[config.mk]
export PLATFORM = ihp-sg13g2
export DESIGN_NAME = word_assembly_register
export DESIGN_NICKNAME = d
export VERILOG_FILES = /design/src/rtl/word_assembly_register.sv
export SDC_FILE = /design/constraint.sdc
export NUM_CORES = 1
export LEC_CHECK = 0
export ABC_CLOCK_PERIOD_IN_PS = 1250
export BUFFER_PORTS_ARGS = -buffer_cell sg13g2_buf_2
export CAP_MARGIN = 20
export CORE_ASPECT_RATIO = 1.25
export CORE_MARGIN = 20
export CORE_UTILIZATION = 55
export CTS_CLUSTER_SIZE = 4
export DETAILED_ROUTE_END_ITERATION = 8
export PLACE_DENSITY = 0.87
export SYNTH_ARGS = -nofsm -noshare
export SYNTH_HDL_FRONTEND = slang
export SYNTH_SLANG_ARGS = --single-unit
[constraint.sdc]
create_clock -name Clock -period 1.25 [get_ports Clock]
set_input_delay 0.25 -clock Clock [delete_from_list [all_inputs] [get_ports Clock]]
set_output_delay 0.25 -clock Clock [all_outputs]
set_load 0.03 [all_outputs]
[src/rtl/word_assembly_register.sv]
// word_assembly_register: byte-serial word register that assembles, extends
// and disassembles a NBYTES x BYTE_W word one byte per clock. It also tracks
// how many bytes are valid and flags overflow and underflow.
//
// Ports:
//   Clock, Reset          rising-edge clock, synchronous active-high reset
//   E                     operation enable (0: state holds, pulses low)
//   FunSel[2:0]           operation select
//   I[BYTE_W-1:0]         input byte
//   DROut[DATA_W-1:0]     assembled word (registered)
//   Count[CNT_W-1:0]      valid bytes held, 0..NBYTES (registered)
//   Full, Empty           occupancy flags, decoded combinationally from Count
//   ByteOut[BYTE_W-1:0]   last unloaded byte (registered, held)
//   ByteValid, Ovf, Udf   one-cycle pulses: unload done, shift-in dropped a
//                         byte, unload attempted while empty
module word_assembly_register #(
    parameter int unsigned BYTE_W = 8,
    parameter int unsigned NBYTES = 4,
    localparam int unsigned DATA_W = BYTE_W * NBYTES,
    localparam int unsigned CNT_W  = $clog2(NBYTES + 1)
) (
    input  logic              Clock,
    input  logic              Reset,
    input  logic              E,
    input  logic [2:0]        FunSel,
    input  logic [BYTE_W-1:0] I,
    output logic [DATA_W-1:0] DROut,
    output logic [CNT_W-1:0]  Count,
    output logic              Full,
    output logic              Empty,
    output logic [BYTE_W-1:0] ByteOut,
    output logic              ByteValid,
    output logic              Ovf,
    output logic              Udf
);

    localparam int unsigned EXT_W = DATA_W - BYTE_W;
    localparam logic [CNT_W-1:0] CNT_MAX = CNT_W'(NBYTES);

    typedef enum logic [2:0] {
        OP_LOAD_SEXT  = 3'b000,
        OP_LOAD_ZEXT  = 3'b001,
        OP_SHIFT_LOW  = 3'b010,
        OP_SHIFT_HIGH = 3'b011,
        OP_CLEAR      = 3'b100,
        OP_HOLD       = 3'b101,
        OP_UNLOAD_LOW = 3'b110,
        OP_UNLOAD_HI  = 3'b111
    } op_e;

    logic [DATA_W-1:0] word_nxt;
    logic [CNT_W-1:0]  cnt_nxt;
    logic [CNT_W-1:0]  cnt_inc;
    logic [CNT_W-1:0]  cnt_dec;
    logic [BYTE_W-1:0] bout_nxt;
    logic              bvalid_nxt;
    logic              ovf_nxt;
    logic              udf_nxt;

    // Occupancy flags straight from the registered count.
    assign Full  = (Count == CNT_MAX);
    assign Empty = (Count == '0);

    // Saturating increment / guarded decrement of occupancy.
    assign cnt_inc = Full ? Count : Count + CNT_W'(1);
    assign cnt_dec = Count - CNT_W'(1);

    // Next-state decode; defaults hold state and keep pulses low.
    always_comb begin
        word_nxt   = DROut;
        cnt_nxt    = Count;
        bout_nxt   = ByteOut;
        bvalid_nxt = 1'b0;
        ovf_nxt    = 1'b0;
        udf_nxt    = 1'b0;
        if (E) begin
            case (op_e'(FunSel))
                OP_LOAD_SEXT: begin
                    word_nxt = {{EXT_W{I[BYTE_W-1]}}, I};
                    cnt_nxt  = CNT_W'(1);
                end
                OP_LOAD_ZEXT: begin
                    word_nxt = {{EXT_W{1'b0}}, I};
                    cnt_nxt  = CNT_W'(1);
                end
                OP_SHIFT_LOW: begin
                    word_nxt = {DROut[EXT_W-1:0], I};
                    cnt_nxt  = cnt_inc;
                    ovf_nxt  = Full;
                end
                OP_SHIFT_HIGH: begin
                    word_nxt = {I, DROut[DATA_W-1:BYTE_W]};
                    cnt_nxt  = cnt_inc;
                    ovf_nxt  = Full;
                end
                OP_CLEAR: begin
                    word_nxt = '0;
                    cnt_nxt  = '0;
                end
                OP_HOLD: begin
                end
                OP_UNLOAD_LOW: begin
                    if (Empty) begin
                        udf_nxt = 1'b1;
                    end else begin
                        bout_nxt   = DROut[BYTE_W-1:0];
                        word_nxt   = {{BYTE_W{1'b0}}, DROut[DATA_W-1:BYTE_W]};
                        cnt_nxt    = cnt_dec;
                        bvalid_nxt = 1'b1;
                    end
                end
                OP_UNLOAD_HI: begin
                    if (Empty) begin
                        udf_nxt = 1'b1;
                    end else begin
                        bout_nxt   = DROut[DATA_W-1:EXT_W];
                        word_nxt   = {DROut[EXT_W-1:0], {BYTE_W{1'b0}}};
                        cnt_nxt    = cnt_dec;
                        bvalid_nxt = 1'b1;
                    end
                end
                default: begin
                end
            endcase
        end
    end

    // State and output registers; reset wins over any sampled operation.
    always_ff @(posedge Clock) begin
        if (Reset) begin
            DROut     <= '0;
            Count     <= '0;
            ByteOut   <= '0;
            ByteValid <= 1'b0;
            Ovf       <= 1'b0;
            Udf       <= 1'b0;
        end else begin
            DROut     <= word_nxt;
            Count     <= cnt_nxt;
            ByteOut   <= bout_nxt;
            ByteValid <= bvalid_nxt;
            Ovf       <= ovf_nxt;
            Udf       <= udf_nxt;
        end
    end

endmodule

==> impl_metrics.toml, run 1 <==
[die]
io_pins = 62
fp.dieW_um = 124
rows = 27
coreArea_um2 = 8520
dieArea_um2 = 18000
die_h_um = 145
tapCellCount = 0
start_util_pct = 57.0

[pwr]
p_sw_w = 0.000732
combinationalPowerShare_pct = 17.4
p_int_w = 0.00261
p_leak_nw = 190
irDropWorstVdd_mv = 7.24
power_frac_clock_pct = 17.7
p_seq_share_pct = 64.9
switching_share_pct = 21.9
p_per_area_nw_per_um2 = 561

[clocking]
htreeDepth = 3
numCtsBuffers = 9
clock_latency_ns = 0.23
clkSinkCount = 46
cts_tree = "built"
ctsHoldBuffers = 0
clockBufferDepth = 2
root_buffer = "buf_4"
clkTransAtPathRegs_ns = 0.04

[global_route]
grtUsageTotal_pct = 8.14
grt_max_degree = 9
grt_overflow_total = 0
first_global_vias = 2563
grt_pass1_wl_um = 16600
antenna_found_initial = 0

[timing]
hold_viol = 0
fin_tns_setup_ns = 0
period_needed_ns = 1.14
max_freq_mhz = 874
tightest_slew_ns = 0.212
final.setup.worst_slack_ns = 0.106
relSlewSlack_pct = 91.5
drv_slew = 0
rsz0062_at_grt = "false"
period_share_pct = 91.6
timing.hold.ws_ns = 0.183
finalSetupViolations = 0
fanout_violations = 0
finClkSkew_ns = 0.00483

[place]
gp_congestion = 0.502
pre_cts_ws_ns = -0.0145
hpwl_um = 8170
post_dp_cell_area_um2 = 5820
port-buffer-count = 61
dp_cells = 427

[critical_path]
crit_required_ns = 1.35
r2r_slack_ns = 0.11
critPathMaxFanout = 6
arrival_ns = 1.24
startpoint = "Count[1]"
worstReg2RegStart = "Count[1]"
r2r-end = "DROut[24]"
crit_path_start_kind = "register"
cp-end-kind = "register"
rr_worst_depth = 6
cp-endpoint = "DROut[24]"
crit_type = "reg2reg"

[drt]
finalWirelength_um = 10400
drt_iter0_markers = 226
drc_errors = 0
first_pass_iters = 4
final_antenna_net_count = 0
wl_per_cell_um = 23.8
via_per_inst = 5.80
num_vias = 2542

[synthesis]
synth-seq-cells = 46
syn_avg_cell_area_um2 = 16.3
syn_inst = 298
yosysSeqAreaShare_pct = 46.4
syn-cell-area_um2 = 4860
yosysWarningCount = 1
synth.lib_cells_used.distinct = 31

[layout]
fin_nets = 452
final_area_um2 = 5960
drive_gt1_share_pct = 22.1
diodes = 0
final_cell_mix = "buf_2 (76), dfrbpq_1 (46), tiehi (46), o21ai_1 (39), buf_1 (32)"
area_delta_synth_final_pct = 22.7
stdcell_count = 438
layout_commonest_cell = "buf_2"

[min_path]
hold_path.class = "in2reg"

[outcome]
status = "complete, no violations"

[job]
cap_violations = 0
## worst max-delay path: stages (launching register included)
cell and delay (ns):
dfrbpq_1 0.24, nor3_2 0.07, a221oi_1 0.21, buf_2 0.17, buf_1 0.14, o21ai_1 0.09
a21oi_1 0.09
## sequential cells by signal, summed over array words and instances (netlist names)
signal and count:
ByteValid 1, Ovf 1, DROut 32, Udf 1, Count 3, ByteOut 8
## cells in the mapped netlist
cell	count	area (um^2)
a21o_1	11	140
a21oi_1	30	272
a21oi_2	4	58.1
a221oi_1	1	14.5
a22oi_1	8	86.8
and2_1	1	9.07
and4_1	1	14.5
buf_1	12	87.1
buf_2	5	45.4
buf_4	1	14.5
buf_8	8	189
dfrbpq_1	46	2250
inv_1	6	32.7
mux2_1	18	327
nand2_1	24	174
nand2_2	4	43.5
nand2b_1	28	254
nand3_1	25	227
nand3b_1	2	25.4
nand4_1	2	21.8
nor2_1	3	21.8
nor2b_1	11	99.8
nor2b_2	1	12.7
nor3_1	1	9.07
nor3_2	1	16.3
nor4_1	1	10.9
o21ai_1	39	354
or2_1	1	9.07
tiehi	1	7.26
xnor2_1	1	14.5
xor2_1	1	14.5
## final cells by class
| cell class | count | area (um^2) |
|---|---|---|
| Tie cell | 46 | 334 |
| Inverter | 6 | 32.7 |
| Multi-Input combinational cell | 219 | 2230 |
| Sequential cell | 46 | 2250 |
| Clock buffer | 9 | 131 |
| Fill cell | 435 | 2560 |
| Timing Repair Buffer | 110 | 969 |
| Clock inverter | 2 | 10.9 |
## worst min-delay path by stage
stage / startpoint / endpoint / slack (ns) / cells past startpoint
detailed placement: ByteOut[3] / ByteOut[3] / 0.29 / 2
CTS: Reset / Count[1] / 0.16 / 2
finish: Reset / Count[1] / 0.18 / 2
global placement: ByteOut[1] / ByteOut[1] / 0.28 / 2
global route: Reset / ByteOut[1] / 0.16 / 2
floorplan: Reset / Ovf / 0.31 / 1
## power groups by stage
stage / Sequential, W / Combinational [W] / Clock [W]
after detailed placement: 0.00220 / 0.000573 / 0
final: 0.00217 / 0.000582 / 0.000591
after global placement: 0.00219 / 0.000557 / 0
after CTS: 0.00217 / 0.000577 / 0.000612
after global routing: 0.00218 / 0.000630 / 0.000666
after floorplan: 0.00226 / 0.000331 / 0
## logic make-up after synthesis
| group | synth area share, % |
|---|---|
| DFF | 46.4 |
| muxes | 6.72 |
| xor gates and xnor gates | 0.597 |
| and+or+nand+nor | 19.5 |
| buffers and inverters | 7.58 |
| other | 0.149 |
| AOI/OAI and AO/OA | 19.0 |
## timing repair
item	4_1_cts	5_1_grt
endpoints found under the setup margin	0	4
setup buffers	0	0
gates resized for setup	0	0
## per-layer routing
| metal | GRT usage, % | vias to the layer above | wire [um] |
|---|---|---|---|
| Metal5 | 0 | - | 37 |
| Metal4 | 0.180 | 2 | 548 |
| Metal3 | 10.8 | 92 | 4140 |
| Metal2 | 23.1 | 1147 | 5680 |
| Metal1 | - | 1301 | - |
## metrics by stage
step	utilization [%]	power (W)
after floorplan	-	0.00259
after global placement	68.3	0.00275
after detailed placement	68.3	0.00277
after CTS	69.9	0.00336
after global routing	69.9	0.00347
final	69.9	0.00334
(Power assumes the default switching activity.)
==> inputs of run 2 (changes only) <==
- ABC_AREA: default -> 1
- CORE_UTILIZATION: 55 -> 54
- PLACE_DENSITY: 0.87 -> 0.88
==> impl_metrics.toml, run 2 <==
[layout]
reg.largest.list = "DROut x32, ByteOut x8, Count x3"
final_cell_mix = "buf_2 (72), a21oi_1 (54), tiehi (46), o21ai_1 (46), dfrbpq_1 (45)"
largest_reg_flops = 32
fin_nets = 409
layout_commonest_cell = "buf_2"
drive_gt1_share_pct = 23.5
fillers = 361
multiInputGateArea_um2 = 1610
diodes = 0
final_area_um2 = 5380
area_delta_synth_final_pct = 28.7
regMostFlops = "DROut"
final-seq-area_um2 = 2260
utilization_pct = 72.7

[die]
tapCellCount = 0
dieArea_um2 = 16400
coreArea_um2 = 7390
rows = 25
die_h_um = 138
io_pins = 62
start_util_pct = 56.5
fp.dieW_um = 119

[timing]
hold_viol = 0
fanout_violations = 0
period_share_pct = 91.4
drv_slew = 0
finalSetupViolations = 0
relSlewSlack_pct = 92.4
tightest_slew_ns = 0.191
period_needed_ns = 1.14
final.setup.worst_slack_ns = 0.107
fin_tns_setup_ns = 0
finClkSkew_ns = 0.00472
max_freq_mhz = 875

[outcome]
status = "complete, no violations"

[critical_path]
cp-end-kind = "register"
cp_num_buf_inv = 3
critPathTopFamily = "simple AND/OR/NAND/NOR gates"
worstReg2RegStart = "Count[0]"
cp_cell_sequence = "nor3_2, inv_1, nor2_1, nor2_2, o21ai_1, inv_2, buf_2, a21oi_1"
crit_path_start_kind = "register"
arrival_ns = 1.23
cp_slowest_stage_delay_ns = 0.24
rr_worst_depth = 8
critPathSlowestCell = "dfrbpq_1"
crit_type = "reg2reg"
r2r_slack_ns = 0.11
critPathMaxFanout = 7
r2r-end = "DROut[21]"
crit_required_ns = 1.34

[synthesis]
synth.area.top_cells = "dfrbpq_1 (54%), a21oi_1 (12%), o21ai_1 (10%)"
yosys.area.top_type_share_pct = 54.0
yosysWarningCount = 1
synth_comb_area_leader = "compound AO/OA/AOI/OAI gates"
synth-seq-cells = 46
synth_compound_area_share_pct = 30.0
yosys.area_share.simple_pct = 8.26
synth_mux_area_share_pct = 0
synth_most_common_cell = "a21oi_1"
syn-cell-area_um2 = 4180
synth_xor_xnor_area_share_pct = 0.348
synth.lib_cells_used.distinct = 22
syn_inst = 258
synth_flop_cell = "dfrbpq_1"
synth.largest_area_cell = "dfrbpq_1"
syn_avg_cell_area_um2 = 16.2
ys_top_cells_by_count = "a21oi_1 (54), dfrbpq_1 (46), o21ai_1 (46), a22oi_1 (32), inv_1 (19)"
yosysSeqAreaShare_pct = 54.0

[global_route]
metal2_usage_pct = 23.8
grt_overflow_total = 0
grt-busiest-layer = "Metal2"
grtUsageTotal_pct = 8.15
antenna_found_initial = 0
grt_pass1_wl_um = 15000
metal4_usage_pct = 0.143
grt_max_degree = 9
metal3_usage_pct = 10.3
first_global_vias = 2270

[drt]
via_per_inst = 5.90
metal4_length_um = 494
finalWirelength_um = 9380
final_antenna_net_count = 0
first_pass_iters = 4
wl_metal3_um = 3530
num_vias = 2329
wl_metal2_um = 5290
drc_errors = 0
drt_iter0_markers = 235
wl_per_cell_um = 23.7

[clocking]
htreeDepth = 3
numCtsBuffers = 9
clockBufferDepth = 2
ctsHoldBuffers = 0
clkTransAtPathRegs_ns = 0.04
clock_latency_ns = 0.22
root_buffer = "buf_4"
clkSinkCount = 46
cts_tree = "built"

[place]
pre_cts_ws_ns = -0.00292
post_dp_cell_area_um2 = 5220
port-buffer-count = 61
gp_congestion = 0.499
hpwl_um = 7500

[min_path]
hold_path.class = "in2reg"
min_to = "Count[1]"
min_from = "Reset"
min_path_cells = 2

[pwr]
p_leak_nw = 154
irDropWorstVdd_mv = 5.28
p_per_area_nw_per_um2 = 605

[job]
cap_violations = 0
-- run 2: changes by cell type in the layout (fill, tap and decap cells not counted), moves of 4 or more --
| cell | delta |
|---|---|
| buf_2 | -4 |
| buf_1 | -9 |
| nand3_1 | -20 |
| nand2b_1 | -26 |
| a21o_1 | -11 |
| nor2_1 | +8 |
| o21ai_1 | +7 |
| a21oi_1 | +24 |
| nand2_1 | -18 |
| inv_1 | +13 |
| nor2b_1 | -6 |
| a21oi_2 | -4 |
| a22oi_1 | +24 |
| mux2_1 | -18 |
-- run 2: kinds of logic (layout without fill, tap and decap cells) --
logic type | Yosys count | after routing
and+or+nand+nor | 39 | 39
buffers and inverters | 39 | 131
other | 1 | 46
DFF | 46 | 46
xor gates and xnor gates | 1 | 1
AOI/OAI and AO/OA | 132 | 132
-- run 2: how the worst max path moves through the flow --
stage / startpoint / endpoint / slack (ns) / cells past startpoint
floorplan: Count[0] / DROut[12] / 0.03 / 8
global placement: FunSel[1] / DROut[8] / 0.07 / 9
detailed placement: FunSel[1] / DROut[21] / -0.003 / 9
CTS: Count[0] / DROut[21] / 0.06 / 8
global route: Count[0] / DROut[21] / -0.007 / 8
finish: Count[0] / DROut[21] / 0.11 / 8
-- run 2: per-stage QoR --
| stage | std cells | hold WS [ns] | total power (W) |
|---|---|---|---|
| 2_1_floorplan | 303 | 0.303 | 0.00249 |
| 3_3_place_gp | 382 | 0.322 | 0.00268 |
| 3_5_place_dp | 382 | 0.327 | 0.00270 |
| 4_1_cts | 393 | 0.153 | 0.00327 |
| 5_1_grt | 395 | 0.143 | 0.00338 |
| 6_report | 395 | 0.171 | 0.00326 |
-- run 2: cell type report --
| class | count | share of cell area (%) |
|---|---|---|
| clock buffers | 9 | 2.43 |
| clock inverters | 2 | 0.202 |
| inverters | 20 | 2.06 |
| multi-input cells | 172 | 30.0 |
| flip-flops and latches | 46 | 42.0 |
| tie cells | 46 | 6.21 |
| repair buffers | 100 | 17.1 |
-- run 2: power breakdown --
group	switching, W	internal (W)	total [W]
Sequential	0.0000709	0.00211	0.00219
Clock	0.000307	0.000269	0.000576
Combinational	0.000318	0.000175	0.000494
Total	0.000696	0.00256	0.00326
-- run 2: repair_timing --
item                                    in CTS  in global routing
endpoints found under the setup margin       0                 19
resized for setup                            0                  1
setup buffers                                0                  2
-- run 2: per-layer routing --
layer,part of all wire (%),up-vias
Metal4,5.3,6
Metal1,-,1193
Metal2,56,1034
Metal5,0.76,-
Metal3,38,96
==> inputs of run 3 (changes only) <==
- SETUP_SLACK_MARGIN: default -> 0.15
==> impl_metrics.toml, run 3 (synthesis results as in run 2) <==
[timing]
finalSetupViolations = 0
tightest_slew_ns = 0.203
rsz0062_at_grt = "false"
drv_slew = 0
period_needed_ns = 1.04
hold_viol = 0
period_share_pct = 83.4
fin_tns_setup_ns = 0
max_freq_mhz = 959
fanout_violations = 0
relSlewSlack_pct = 91.9
finClkSkew_ns = 0.00530

[layout]
fillers = 339
largest_reg_flops = 32
drive_gt1_share_pct = 25.1
diodes = 0
fin_nets = 415
regMostFlops = "DROut"
final_area_um2 = 5560
area_delta_synth_final_pct = 33.1
layout_commonest_cell = "buf_2"
reg.largest.list = "DROut x32, ByteOut x8, Count x3"
final_cell_mix = "buf_2 (68), a21oi_1 (53), tiehi (46), o21ai_1 (46), dfrbpq_1 (43)"

[critical_path]
cp_slowest_stage_delay_ns = 0.20
arrival_ns = 0.79
crit_path_start_kind = "register"
critPathMaxFanout = 3
cp-end-kind = "primary output"
crit_type = "reg2out"
cp_cell_sequence = "nor3_2, buf_1, buf_4"
critPathSlowestCell = "dfrbpq_2"
crit_required_ns = 1.00

[clocking]
numCtsBuffers = 9
clockBufferDepth = 2
root_buffer = "buf_4"
clkSinkCount = 46
clock_latency_ns = 0.23
ctsHoldBuffers = 0
cts_tree = "built"
htreeDepth = 3
clkTransAtPathRegs_ns = 0.04

[pwr]
report.power.total_w = 0.00335
p_seq_share_pct = 65.1
switching_share_pct = 21.5
power_frac_clock_pct = 19.2
p_sw_w = 0.000720
irDropWorstVdd_mv = 3.28
p_leak_nw = 150
combinationalPowerShare_pct = 15.7
p_per_area_nw_per_um2 = 602
p_int_w = 0.00263

[drt]
via_per_inst = 5.78
first_pass_iters = 4
drt_iter0_markers = 205
num_vias = 2346
finalWirelength_um = 9270
drc_errors = 0
wl_per_cell_um = 22.8
final_antenna_net_count = 0

[outcome]
status = "complete, no violations"

[die]
dieArea_um2 = 16400
start_util_pct = 56.5
fp.dieW_um = 119
io_pins = 62
tapCellCount = 0
coreArea_um2 = 7390
die_h_um = 138
rows = 25

[global_route]
grt_pass1_wl_um = 14200
grt_overflow_total = 0
grt_max_degree = 9
antenna_found_initial = 0
first_global_vias = 2129
grtUsageTotal_pct = 7.82

[place]
port-buffer-count = 61
hpwl_um = 7090
post_dp_cell_area_um2 = 5250
gp_congestion = 0.502

[min_path]
hold_path.class = "in2reg"

[job]
cap_violations = 0
[run 3: worst paths after layout]
path,start,end,slack (ns),cells past startpoint
max,Count[2],Empty,0.21,3
min,Reset,Count[1],0.17,2
max reg2reg,Count[2],DROut[31],0.22,9
min reg2reg,Count[0],Count[0],0.33,2
[run 3: layer usage]
layer,routed length [um],global-route usage [%],vias to the layer above
Metal4,587,0.143,4
Metal3,3740,10.1,107
Metal1,-,-,1212
Metal2,4900,22.5,1023
Metal5,39,0,-
[run 3: final cells by class]
type	instances	area, um^2	share of cell area, %
flip-flops and latches	46	2260	40.6
repair buffers	106	1050	18.9
tie cells	46	334	6.01
clock inverters	2	10.9	0.196
clock buffers	14	167	3.00
multi-input cells	172	1620	29.2
inverters	20	112	2.02
[run 3: repair_timing]
action	in CTS	in global routing
setup buffers	2	12
setup endpoints to repair	6	26
pin swaps	1	2
endpoints found under the hold margin	0	0
resized for setup	1	6
[run 3: power groups by stage]
| stage | clock, W | sequential [W] | combinational, W |
|---|---|---|---|
| after floorplan | 0 | 0.00228 | 0.000214 |
| after global placement | 0 | 0.00220 | 0.000483 |
| after detailed placement | 0 | 0.00221 | 0.000497 |
| after CTS | 0.000665 | 0.00218 | 0.000503 |
| after global routing | 0.000722 | 0.00219 | 0.000572 |
| final | 0.000642 | 0.00218 | 0.000526 |
[run 3: critical path, delay by kind of cell (launching register included)]
family                 cells  cell delay [ns]
DFF                        1             0.20
and+or+nand+nor            1             0.15
buffers and inverters      2             0.22
[run 3: stage by stage]
step	hold slack [ns]	cells	utilization [%]	setup WS [ns]
2_1_floorplan	0.303	303	-	0.136
3_3_place_gp	0.311	376	71.0	0.0790
3_5_place_dp	0.317	376	71.0	0.0337
4_1_cts	0.151	394	73.6	0.176
5_1_grt	0.156	406	75.2	0.115
6_report	0.170	406	75.2	0.207
